===== src/rtl/barrier_scheduler.sv =====
// Game-level sequencer for the barrier datapath: spawn timing, lane choice, lives, score and
// game-over, all paced by the VGA frame tick.
module barrier_scheduler #(
    parameter int unsigned LIVES_INIT      = 3,
    parameter int unsigned GAP_FRAMES      = 60,
    parameter int unsigned TRAVEL_FRAMES   = 120,
    parameter int unsigned HIT_HOLD_FRAMES = 30,
    parameter logic [15:0] LFSR_SEED       = 16'hACE1
) (
    input  logic        i_clk,
    input  logic        i_rst_n,
    input  logic        i_v_sync,
    input  logic        i_start,
    input  logic        i_penguin_hit,
    output logic [1:0]  o_active,
    output logic [1:0]  o_lives,
    output logic [15:0] o_score,
    output logic        o_game_over
);

    typedef enum logic [2:0] {StIdle, StGap, StActive, StHit, StOver} state_e;

    localparam logic [1:0] LivesInit  = 2'(LIVES_INIT);
    localparam logic [7:0] GapLast    = 8'(GAP_FRAMES - 1);
    localparam logic [7:0] TravelLast = 8'(TRAVEL_FRAMES - 1);
    localparam logic [7:0] HoldLast   = 8'(HIT_HOLD_FRAMES - 1);

    state_e      state_q;
    logic        v_sync_q;
    logic [7:0]  cnt_q;
    logic [15:0] lfsr_q;
    logic        tick;
    logic [15:0] lfsr_next;
    logic [1:0]  lane;

    assign tick      = i_v_sync & ~v_sync_q;
    // Right-shifting Galois form of x^16+x^14+x^13+x^11.
    assign lfsr_next = {1'b0, lfsr_q[15:1]} ^ (lfsr_q[0] ? 16'hB400 : 16'h0000);
    // Lane 00 would mean "no barrier", so fold it onto the middle lane.
    assign lane      = (lfsr_q[1:0] == 2'b00) ? 2'b10 : lfsr_q[1:0];

    always_ff @(posedge i_clk or negedge i_rst_n) begin
        if (!i_rst_n) begin
            state_q     <= StIdle;
            v_sync_q    <= 1'b0;
            cnt_q       <= 8'd0;
            lfsr_q      <= LFSR_SEED;
            o_active    <= 2'b00;
            o_lives     <= LivesInit;
            o_score     <= 16'd0;
            o_game_over <= 1'b0;
        end else begin
            v_sync_q <= i_v_sync;
            lfsr_q   <= lfsr_next;
            if (tick) begin
                cnt_q <= cnt_q + 8'd1;
            end
            // Any state change below also clears cnt_q, overriding the increment above.
            unique case (state_q)
                StIdle, StOver: begin
                    if (i_start) begin
                        state_q     <= StGap;
                        cnt_q       <= 8'd0;
                        o_lives     <= LivesInit;
                        o_score     <= 16'd0;
                        o_game_over <= 1'b0;
                    end
                end
                StGap: begin
                    if (tick && cnt_q == GapLast) begin
                        state_q  <= StActive;
                        cnt_q    <= 8'd0;
                        o_active <= lane;
                    end
                end
                StActive: begin
                    if (i_penguin_hit) begin
                        state_q  <= StHit;
                        cnt_q    <= 8'd0;
                        o_active <= 2'b00;
                        o_lives  <= (o_lives == 2'd0) ? 2'd0 : o_lives - 2'd1;
                    end else if (tick && cnt_q == TravelLast) begin
                        state_q  <= StGap;
                        cnt_q    <= 8'd0;
                        o_active <= 2'b00;
                        o_score  <= (o_score == 16'hFFFF) ? o_score : o_score + 16'd1;
                    end
                end
                StHit: begin
                    if (tick && cnt_q == HoldLast) begin
                        cnt_q <= 8'd0;
                        if (o_lives == 2'd0) begin
                            state_q     <= StOver;
                            o_game_over <= 1'b1;
                        end else begin
                            state_q <= StGap;
                        end
                    end
                end
                default: begin
                    state_q  <= StIdle;
                    cnt_q    <= 8'd0;
                    o_active <= 2'b00;
                end
            endcase
        end
    end

endmodule


===== config.mk =====
export PLATFORM = ihp-sg13g2
export DESIGN_NAME = barrier_scheduler
export DESIGN_NICKNAME = d
export VERILOG_FILES = /design/src/rtl/barrier_scheduler.sv
export SDC_FILE = /design/constraint.sdc
export NUM_CORES = 1
export LEC_CHECK = 0
export BUFFER_PORTS_ARGS = -buffer_cell sg13g2_buf_2
export CAP_MARGIN = 20
export CORE_ASPECT_RATIO = 0.5
export CORE_MARGIN = 18
export CORE_UTILIZATION = 52
export DETAILED_ROUTE_END_ITERATION = 6
export PLACE_DENSITY = 0.83
export REMOVE_ABC_BUFFERS = 1
export SLEW_MARGIN = 25
export SYNTH_ARGS = -nofsm -noshare
export SYNTH_HDL_FRONTEND = slang
export SYNTH_SLANG_ARGS = --single-unit

===== constraint.sdc =====
create_clock -name i_clk -period 1.4 [get_ports i_clk]
set_clock_uncertainty 0.15 [all_clocks]
set_input_delay 0.07 -clock i_clk [delete_from_list [all_inputs] [get_ports i_clk]]
set_output_delay 0.07 -clock i_clk [all_outputs]
set_load 0.01 [all_outputs]

Yosys cells after proc, flatten, opt, wreduce, memory -nomap -nowiden
Index checks and enable logic that the tools add are counted.
- bits in registers: 49
- bits in latches: 0
- RAM bits: 0
- memory bits (read-only): 0
- input bits: 5
- output and inout port bits: 21
- logic and storage cells: 80
- memories: 0
- add/sub/neg operators: 3
- multiply operators: 0
- div/mod/pow operators: 0
- order comparisons: 0
- equality and inequality tests: 17
- shift operators: 0
- muxes and demuxes: 33
- bitwise logic cells: 4
- reduce and logical (&&, ||, !) cells: 15
- operators with widths (cell ; count):
    $mux W16 ; 5
    $mux W8 ; 6
    $pmux W16 S2 ; 1
    $pmux W8 S4 ; 1
    $mux W3 ; 6
    $add A16 B1 Y16 const B ; 1
    $eq A16 B16 Y1 const B ; 1
    $ne A2 B2 Y1 const B ; 8
    $xor A15 B16 Y16 ; 1
    $mux W2 ; 7
    $pmux W3 S4 ; 1
    $add A8 B1 Y8 const B ; 1
    $eq A8 B5 Y1 const B ; 1
    $eq A8 B6 Y1 const B ; 1
    $eq A8 B7 Y1 const B ; 1
    $reduce_and A4 Y1 ; 2
    $eq A3 B2 Y1 const B ; 2
    $pmux W2 S3 ; 1
    $reduce_and A3 Y1 ; 2
    $reduce_and A5 Y1 ; 1
    $logic_not A2 Y1 ; 2
    $pmux W2 S2 ; 1
    $reduce_bool A2 Y1 ; 2
    $eq A3 B1 Y1 const B ; 1
    other kinds (11) ; 16

Depth between registers and ports, before layout
Gate-level depths: netlist (run 1).
- word-level depth: 6
- depth in mapped cells: 6
- depth with buffers taken out: 5

Worst setup path before layout (run 1)
No wires, ideal clock.
- path kind: register -> register
- start: register cnt_q[4]
- end: register o_score[3]
- setup time: 0.118 ns
- arrival time: 1.054 ns
- required time: 1.132 ns
- setup slack: 0.078 ns
- cell stages (with the launch flop): 7
- buffers on the path: 1
- clock period less this slack: 1.322 ns
- cells stage by stage: dfrbpq_1 > nand2_2 > or4_1 > buf_4 > nor3_2 > nand4_1 > mux2_1
- longest elaborated chain between the ends: 4
- RTL lines (what ; line ; text):
    from (decl) ; 30 ; logic [7:0] cnt_q;
    from (signal assigned) ; 56 ; cnt_q <= cnt_q + 8'd1;
    $eq A8 B7 Y1 ; 82 ; end else if (tick && cnt_q == TravelLast) begin
    $logic_and A1 B1 Y1 ; 82 ;
    $ne A2 B2 Y1 (no line) ; -- ;
    $reduce_and A5 Y1 (no line) ; -- ;
    to (signal assigned) ; 86 ; o_score <= (o_score == 16'hFFFF) ? o_score : o_score + 16'd1;
    to (decl) ; 17 ; output logic [15:0] o_score,
No other way between the ends.
A chain may end at the register's enable or synchronous reset.

Worst setup path after layout (run 1)
- start: register state_q[0]
- end: register cnt_q[5]
- longest elaborated chain between the ends: 3
- elaborated cells on any way between the ends: 7
- those cells by class: 4 x eq/ne; 1 x mux; 2 x reduce/logical
- RTL lines (what ; line ; text):
    from (decl) ; 28 ; state_e state_q;
    from (signal assigned) ; 44 ; state_q <= StIdle;
    from (signal assigned) ; 62 ; state_q <= StGap;
    from (signal assigned) ; 71 ; state_q <= StActive;
    $eq A3 B3 Y1 / $logic_not A3 Y1 (equally long branches) ; 59 ; unique case (state_q)
    $reduce_or A2 Y1 ; 59 ;
    $pmux W8 S4 * ; 59 ;
Every way passes the cells marked *; elsewhere a longest branch is shown, timed or not.

==> results of run 1 <==
==> per-stage QoR <==
stage	setup WS (ns)	hold slack, ns	std cells	utilization, %
after floorplan	0.0416	-0.0478	257	-
after detailed placement	-0.0371	0.0351	327	63.1
after CTS	-0.0155	0.0497	350	66.5
after global routing	-0.0784	0.0561	373	69.9
after global placement	0.0694	0.0239	327	63.1
final	-0.0262	0.0480	373	69.9
==> how the worst min path moves through the flow <==
| stage | startpoint | endpoint |
|---|---|---|
| 2_1_floorplan | i_v_sync | v_sync_q |
| 3_3_place_gp | i_v_sync | v_sync_q |
| 3_5_place_dp | i_v_sync | v_sync_q |
| 4_1_cts | lfsr_q[4] | lfsr_q[3] |
| 5_1_grt | lfsr_q[4] | lfsr_q[3] |
| 6_report | lfsr_q[4] | lfsr_q[3] |
==> power groups by stage <==
stage	Combinational, mW	Sequential (mW)	Clock, mW
after global routing	0.885	2.17	0.634
after CTS	0.743	2.15	0.576
after floorplan	0.426	2.18	0
after detailed placement	0.730	2.18	0
final	0.801	2.16	0.567
after global placement	0.701	2.17	0
==> critical path, delay by kind of cell, from the launching register on <==
family,cells,cell delay (ns)
AND/OR/NAND/NOR,3,0.51
flip-flops,1,0.29
buffers and inverters,1,0.12
AO/OA/AOI/OAI,2,0.24
==> routing by layer <==
| metal | part of all wire, % | global-route usage (%) | vias to the layer above |
|---|---|---|---|
| Metal5 | 0.49 | 0 | - |
| Metal4 | 7.5 | 0.135 | 7 |
| Metal3 | 41 | 10.6 | 138 |
| Metal2 | 51 | 17.4 | 1052 |
| Metal1 | - | - | 1167 |
==> registers in the layout, summed over array words and instances, names as in the netlist <==
register	flops
o_game_over	1
o_active	2
state_q	3
o_lives	2
o_score	16
cnt_q	8
lfsr_q	16
v_sync_q	1
==> layout make-up <==
cell class | instances | share of cell area (%)
flip-flops and latches | 49 | 44.0
multi-input cells | 179 | 34.3
repair buffers | 100 | 15.7
inverters | 29 | 2.98
clock buffers | 9 | 2.38
clock inverters | 7 | 0.696
==> cell usage in the layout, fill, tap and decap left out, drive strengths merged, types with 3 or more instances in the layout <==
cell         synthesis  final
buf                  5    104
nand3                8      8
nor4                12     12
nor3                 9      9
xor2                 4      4
mux2                 7      7
inv                 29     36
dfrbpq              49     49
a221oi               3      3
nand2               20     20
a21oi               20     20
nor2                30     30
dlygate4sd3          0      5
or4                  4      4
nor2b                3      3
a22oi                4      4
xnor2                5      5
nand4               14     14
nand2b               9      9
o21ai               10     10
and2                 6      6
==> kinds of logic after synthesis <==
group / after synthesis / share of synthesized area, %
AOI/OAI and AO/OA: 39 / 8.72
DFF: 49 / 54.4
xor gates and xnor gates: 9 / 2.96
muxes: 7 / 2.88
and+or+nand+nor: 124 / 26.2
buffers and inverters: 34 / 4.77
==> what timing repair did <==
action                                 4_1_cts  5_1_grt
hold buffers                                 5        0
setup buffers                                2       23
endpoints found under the hold margin       11        0
pin swaps                                    4       10
gates resized for setup                      0       18
setup endpoints to repair                    3       26
==> cells in the mapped netlist (2+ instances only) <==
cell and n:
nand3_1 8, a221oi_1 3, nor3_1 7, nand2_1 19, nand3b_1 2, nor2_1 30
and4_1 2, a21o_1 2, nand2b_1 9, xor2_1 4, inv_1 28, nor2b_2 2
mux2_1 7, or3_1 2, or2_1 2, and2_1 6, buf_1 3, xnor2_1 5
buf_4 2, a21oi_1 20, o21ai_1 10, nor3_2 2, nor4_1 12, dfrbpq_1 49
nand4_1 14, a22oi_1 4, or4_1 4
==> flow_summary.toml, run 1 <==
[logic_synthesis]
ys_top_cells_by_area = "dfrbpq_1 (54%), nor2_1 (4.9%), a21oi_1 (4.1%)"
yosys_warnings = 1
synthesis.area_sq_um = 4410
synth_cell_types = 31
synth.top_cell.area_share_pct = 54.4
ys_seq_elements = 49
synth_ff_type = "dfrbpq_1"
synth.largest_area_cell = "dfrbpq_1"
avgSynthCellArea_sq_um = 16.8
seq_area_frac_synth_pct = 54.4
syn_inst = 262

[routing]
drt-metal2-wl_microns = 4650
wl_metal3_microns = 3760
vias = 2364
drc = 0
wl_per_cell_microns = 24.5
dr_wl_metal4_microns = 684
routed_wl_microns = 9140
first_pass_iters = 4
routed_via_density = 6.34
ant_nets = 0
first_iter_violations = 201

[pwr]
sequentialPowerShare_pct = 61.3
intPower_mw = 2.63
leakage_nw = 180
pwr-share-clk_pct = 16.1
pwr-share-comb_pct = 22.7
powerDensity_nw_per_um2 = 645
p_sw_mw = 0.906
totalPowerFinal_mw = 3.53
ir_drop_mv = 4.26
swShare_pct = 25.6

[min_path]
min_path_type = "flop to flop"
hold_depth = 0

[worst_setup_path]
crit_path_frequent_cell = "a21oi_1"
cp-startpoint = "state_q[0]"
crit_chain = "nor2_1, buf_1, nand2_1, a21oi_1, nor3_1, a21oi_1"
timing.rr.start = "state_q[0]"
endpoint_kind = "flop"
reg2reg_depth = 6
cp-endpoint = "cnt_q[5]"
critPathRequiredTime_ns = 1.36
r2r_end = "cnt_q[5]"
critPathMaxFanout = 8
crit_type = "flop to flop"
crit_path_max_incr_delay_ns = 0.29
start_kind = "flop"
crit_slowest_cell = "dfrbpq_1"
rrSetupSlack_ns = -0.03
crit_arrival_ns = 1.38

[die]
initial_core_util_pct = 56.3
chipHeight_microns = 101
tap_cells = 0
die_w_microns = 166
rows = 16
core_sq_um = 7840
io_pins = 26
die-area_sq_um = 16800

[grt]
grt_max_degree = 9
grt_use_total_pct = 6.84
grt-ovfl-total = 0
grt_pass1_wl_microns = 13200
antenna_found_initial = 0
grt_pass1_vias = 2153

[placed_design]
dp.final_hpwl_microns = 6500
postPlaceCellArea_sq_um = 4950
gp_congestion = 0.505
io_buffers = 25

[finish]
nets = 373
final-seq-area_sq_um = 2410
antennaDiodeCount = 0
n_fill_cell = 352
drive_above_1_share_pct = 17.4
design_area_sq_um = 5480
synthToLayoutAreaGrowth_pct = 24.2
multi_input_area_sq_um = 1880

[clocking]
numCtsBuffers = 9
cts.sinks = 49
cts_root_buf = "buf_4"
cts_tree = "built"
htreeDepth = 3
cts_buffer_depth = 2
clock_latency_ns = 0.24
path_clk_slew_ns = 0.05

[timing]
setup_viol_count_final = 7
setup_slack_ns = -0.0262
finalSetupTns_ns = -0.0971
drv_slew = 0
fin_crit_sh_pct = 102
timing_hold_violations_final = 0
max-slew-margin-rel_pct = 88.5
fanout_violations = 0
fmax_ghz = 0.701
worstMarginPinSlew_ns = 0.289
grt_setup_unrepaired = "yes"
fin_crit_ns = 1.43

[job]
cap_violations = 0

[outcome]
outcome = "finished with violations"
violations = "setup timing"
No activity file was read; power rests on OpenSTA's default activity.
==> run 2: changes to the inputs <==
Settings changed: ABC_AREA set to 1, RECOVER_POWER set to 50.
==> run 2 against run 1 <==
Effect of this change:
- the run still ends with setup timing unresolved
- sequential share of layout area is 0.20 points lower
- sequential power down 2%
- synthesized cell count increased by 4.6%
- worst setup slack got worse by 0.33 ns
- critical path type unchanged
- critical endpoint is now o_score[5]
- largest cell class unchanged
==> flow_summary.toml, run 2 <==
[outcome]
outcome = "finished with violations"
violations = "setup timing"

[timing]
drv_slew = 0
max-slew-margin-rel_pct = 89.7
setup_viol_count_final = 23
fanout_violations = 0
worstMarginPinSlew_ns = 0.258
setup_slack_ns = -0.357
timing_hold_violations_final = 0
grt_setup_unrepaired = "yes"
fin_crit_sh_pct = 125
fmax_ghz = 0.569
fin_hold_ws_ns = 0.0411
fin_crit_ns = 1.76

[logic_synthesis]
ys_top_cells_by_area = "dfrbpq_1 (56%), nor2_1 (7.3%), nand2_2 (5.9%)"
avgSynthCellArea_sq_um = 15.6
seq_area_frac_synth_pct = 56.1
yosys_warnings = 1
synth.top_cell.area_share_pct = 56.1
synthesis.area_sq_um = 4280
synth_ff_type = "dfrbpq_1"
ys_seq_elements = 49
syn_inst = 274
synth_commonest_cells = "dfrbpq_1 (49), nor2_1 (43), inv_1 (41)"
synth_most_common_cell = "dfrbpq_1"
synth.largest_area_cell = "dfrbpq_1"
synth_cell_types = 22

[grt]
grt-ovfl-total = 0
grt_use_total_pct = 7.26
antenna_found_initial = 0
grt_pass1_vias = 2194
grt_pass1_wl_microns = 13400
grt_max_degree = 9

[min_path]
hold_depth = 5
whs_endpoint = "cnt_q[0]"
min_path_type = "input pin to flop"
min-delay-start = "i_v_sync"

[worst_setup_path]
crit_family = "simple AND/OR/NAND/NOR gates"
crit_arrival_ns = 1.72
crit_type = "flop to flop"
endpoint_kind = "flop"
cp-startpoint = "o_score[1]"
critPathRequiredTime_ns = 1.37
r2r_end = "o_score[5]"
timing.rr.start = "o_score[1]"
rrSetupSlack_ns = -0.36
crit_slowest_cell = "dfrbpq_2"
crit_path_frequent_cell = "nand2_2"
cp.buffers_inverters = 1
critPathMaxFanout = 6
start_kind = "flop"
crit_chain = "nand2_2, nor3_2, nand4_1, nor3_2, nand4_1, nor3_2, nand3_1, nand2_1, nand2_2, nand2_2, buf_8, nand2_2, nand2_2"
reg2reg_depth = 13
crit_path_max_incr_delay_ns = 0.20

[placed_design]
postPlaceCellArea_sq_um = 4970
io_buffers = 25
dp.final_hpwl_microns = 5700
gp_congestion = 0.468
dp_cells = 357
pre_cts_ws_ns = -0.299

[finish]
design_area_sq_um = 5490
final_cell_mix = "buf_1 (84), dfrbpq_1 (47), inv_1 (42), nand2_2 (39), nor2_1 (35)"
reg_top3 = "lfsr_q x16, o_score x16, cnt_q x8"
layout_commonest_cell = "buf_1"
final-seq-area_sq_um = 2400
drive_above_1_share_pct = 26.0
stdcell_count = 393
synthToLayoutAreaGrowth_pct = 28.5
antennaDiodeCount = 0
multi_input_area_sq_um = 1780
n_fill_cell = 337
nets = 393

[pwr]
powerDensity_nw_per_um2 = 697
leakage_nw = 176
pwr-share-clk_pct = 14.9
ir_drop_mv = 8.16
p_sw_mw = 1.06
totalPowerFinal_mw = 3.83
pwr-share-comb_pct = 29.7
intPower_mw = 2.77
sequentialPowerShare_pct = 55.3
swShare_pct = 27.7

[die]
initial_core_util_pct = 55.4
die_w_microns = 164
core_sq_um = 7720
die-area_sq_um = 16400
io_pins = 26
rows = 16
tap_cells = 0
chipHeight_microns = 100

[job]
cap_violations = 0

[clocking]
cts_buffer_depth = 2
numCtsBuffers = 9
path_clk_slew_ns = 0.05
clock_latency_ns = 0.23
cts_tree = "built"
cts_root_buf = "buf_4"
htreeDepth = 3
cts.sinks = 49

[routing]
routed_wl_microns = 9070
first_iter_violations = 199
drc = 0
routed_via_density = 5.99
first_pass_iters = 4
vias = 2355
wl_per_cell_microns = 23.1
ant_nets = 0
[run 2: how the worst max path moves through the flow]
stage,to,slack [ns],cells after the start
2_1_floorplan,o_score[15],-0.54,12
3_3_place_gp,o_score[2],-0.16,13
3_5_place_dp,o_score[10],-0.30,12
4_1_cts,o_score[2],-0.29,13
5_1_grt,o_score[10],-0.46,13
6_report,o_score[5],-0.36,13
[run 2: kinds of logic after synthesis]
kind of cell | Yosys count | synth area share (%)
buf+inv | 45 | 6.32
flops | 49 | 56.1
compound gates | 14 | 3.22
simple gates | 163 | 33.3
xor+xnor | 3 | 1.02
[run 2: area by class of cell]
type / instances / area share, %
Clock buffer: 9 / 2.38
Clock inverter: 7 / 0.694
Inverter: 41 / 4.26
Multi-Input combinational cell: 180 / 32.5
Sequential cell: 49 / 43.8
Timing Repair Buffer: 107 / 16.4
[run 2: metal layers]
layer	up-vias	GRT usage, %	wire (microns)
Metal2	1080	20.2	4830
Metal4	0	0	701
Metal5	-	0	0
Metal3	126	10.2	3540
Metal1	1149	-	-
[run 2: tightest hold or removal path, delay by kind of cell]
kind	cells	cell delay (ns)
buf+inv	2	0.12
simple gates	3	0.20
[run 2: through the flow]
step / TNS (ns) / utilization, %
detailed placement: -5.02 / 64.3
finish: -5.51 / 71.1
floorplan: -8.65 / -
CTS: -4.36 / 68.2
global placement: -2.94 / 64.3
global route: -8.30 / 71.1
[run 2: repair_timing]
action	in CTS	in global routing
endpoints found under the setup margin	26	29
hold endpoints to repair	5	0
resized for setup	16	34
hold buffers	3	0
pin swaps	3	9
setup buffers	3	14
[run 2: power by group through the flow]
stage                     Combinational [mW]  Sequential [mW]  Clock, mW
after global routing                    1.23             2.13      0.635
after floorplan                        0.455             2.13          0
after global placement                 0.913             2.12          0
final                                   1.14             2.12      0.572
after detailed placement               0.940             2.13          0
after CTS                              0.999             2.11      0.577
==> run 3: changes to the inputs <==
Settings changed: CELL_PAD_IN_SITES_DETAIL_PLACEMENT set to 0, CELL_PAD_IN_SITES_GLOBAL_PLACEMENT set to 1, CORE_UTILIZATION 52 to 42, PLACE_DENSITY 0.83 to 0.84.
==> run 3 against run 2 <==
Effect of this change:
- the run still ends with setup timing unresolved
- power is 7.0% higher
- die area is 17% higher
- design area is 0.59% higher
- fmax is 7.1% higher
- critical endpoint is now o_score[10]
- largest cell class unchanged
- largest power group unchanged
==> flow_summary.toml, run 3 (synthesized netlist as in run 2, its figures left out) <==
[outcome]
outcome = "finished with violations"
violations = "setup timing"

[placed_design]
dp_cells = 356
dp.final_hpwl_microns = 5660
io_buffers = 25
gp_congestion = 0.471
pre_cts_ws_ns = -0.219

[clocking]
cts_buffer_depth = 2
numCtsBuffers = 9
cts.sinks = 49
path_clk_slew_ns = 0.03
clock_latency_ns = 0.17
htreeDepth = 3
cts_root_buf = "buf_8"
cts_tree = "built"

[routing]
ant_nets = 0
drc = 0
first_iter_violations = 119
first_pass_iters = 4
routed_wl_microns = 7940
vias = 2163
wl_per_cell_microns = 19.9
routed_via_density = 5.42

[timing]
setup_viol_count_final = 17
fmax_ghz = 0.610
fin_crit_ns = 1.64
worstMarginPinSlew_ns = 0.204
max-slew-margin-rel_pct = 91.9
timing_hold_violations_final = 0
fanout_violations = 0
drv_slew = 0
grt_setup_unrepaired = "yes"
setup_slack_ns = -0.240
fin_crit_sh_pct = 117

[worst_setup_path]
endpoint_kind = "flop"
critPathRequiredTime_ns = 1.31
crit_type = "flop to flop"
critPathMaxFanout = 8
crit_arrival_ns = 1.55
start_kind = "flop"

[grt]
grt-ovfl-total = 0
grt_max_degree = 9
antenna_found_initial = 0
grt_use_total_pct = 6.03
grt_pass1_vias = 2227
grt_pass1_wl_microns = 13200

[job]
cap_violations = 0

[pwr]
swShare_pct = 26.1
powerDensity_nw_per_um2 = 742
intPower_mw = 3.03
ir_drop_mv = 9.06
leakage_nw = 291
pwr-share-comb_pct = 27.4
p_sw_mw = 1.07
sequentialPowerShare_pct = 51.9
pwr-share-clk_pct = 20.7

[die]
die_w_microns = 179
rows = 18
tap_cells = 0
initial_core_util_pct = 44.2
io_pins = 26
die-area_sq_um = 19200
core_sq_um = 9670
chipHeight_microns = 107

[finish]
synthToLayoutAreaGrowth_pct = 29.2
final_cell_mix = "buf_1 (93), dfrbpq_1 (45), inv_1 (43), nor2_1 (37), nand2_2 (30)"
layout_commonest_cell = "buf_1"
reg_top3 = "lfsr_q x16, o_score x16, cnt_q x8"
n_fill_cell = 519
multi_input_area_sq_um = 1700
drive_above_1_share_pct = 21.1
final-seq-area_sq_um = 2410
stdcell_count = 399
antennaDiodeCount = 0
nets = 399

[min_path]
min_path_type = "flop to flop"
run 3: cell count changes in the layout (fill, tap and decap cells not counted), moves of 9 or more:
| cell | previous run | this run |
|---|---|---|
| buf_4 | 10 | 0 |
| buf_1 | 84 | 93 |
| buf_8 | 4 | 13 |
| nand2_1 | 16 | 25 |
| nand2_2 | 39 | 30 |
run 3: worst paths after layout:
check	from	end	slack, ns	cells past startpoint
worst max register to register	o_score[1]	o_score[10]	-0.24	13
worst min register to register	lfsr_q[7]	lfsr_q[6]	0.05	0
worst min-delay path	lfsr_q[7]	lfsr_q[6]	0.05	0
min in group asynchronous	i_rst_n	state_q[2]	0.41	2
worst max-delay path	o_score[1]	o_score[10]	-0.24	13
max in group asynchronous	i_rst_n	v_sync_q	0.22	4
run 3: critical path: stages, from the launching register on:
cell and delay [ns]:
dfrbpq_2 0.19, nand2_2 0.06, nor3_2 0.08, nand4_1 0.14, nor3_2 0.12, nand4_1 0.16
nor3_2 0.11, nand3_1 0.10, nand2_1 0.06, nand2_2 0.07, nand2_2 0.08, buf_8 0.11
nand2_2 0.05, nand2_2 0.03
run 3: area by class of cell:
cell class	instances	share of cell area, %
Clock buffer	9	3.84
Multi-Input combinational cell	180	30.8
Inverter	41	4.20
Timing Repair Buffer	113	16.9
Sequential cell	49	43.6
Clock inverter	7	0.689
run 3: per-stage QoR:
stage / TNS (ns) / utilization (%) / instance area (sq um) / hold WS (ns) / power (mW)
5_1_grt: -6.94 / 57.2 / 5530 / 0.0496 / 4.31
6_report: -3.71 / 57.2 / 5530 / 0.0453 / 4.10
3_5_place_dp: -4.18 / 51.1 / 4940 / 0.0374 / 3.02
4_1_cts: -3.14 / 55.9 / 5400 / 0.0438 / 3.93
2_1_floorplan: -8.65 / - / 4230 / -0.0478 / 2.59
3_3_place_gp: -3.55 / 51.1 / 4940 / 0.0361 / 3.00
run 3: routing by layer:
metal,track usage (%),vias to the layer above,wire length [microns]
Metal2,16.1,980,4610
Metal3,9.00,22,3220
Metal5,0,-,0
Metal1,-,1161,-
Metal4,0,0,121
run 3: power by group through the flow:
stage                     sequential, mW  combinational (mW)  clock, mW
after floorplan                     2.13               0.455          0
after global placement              2.12               0.871          0
after detailed placement            2.13               0.893          0
after CTS                           2.11               0.960      0.860
after global routing                2.14                1.25      0.926
final                               2.13                1.12      0.847
run 3: repair_timing:
action | 4_1_cts | 5_1_grt
gates cloned | 0 | 0
resized for setup | 12 | 24
hold buffers | 3 | 0
setup buffers | 15 | 10
setup endpoints to repair | 23 | 28
endpoints found under the hold margin | 4 | 0
pin swaps | 5 | 6
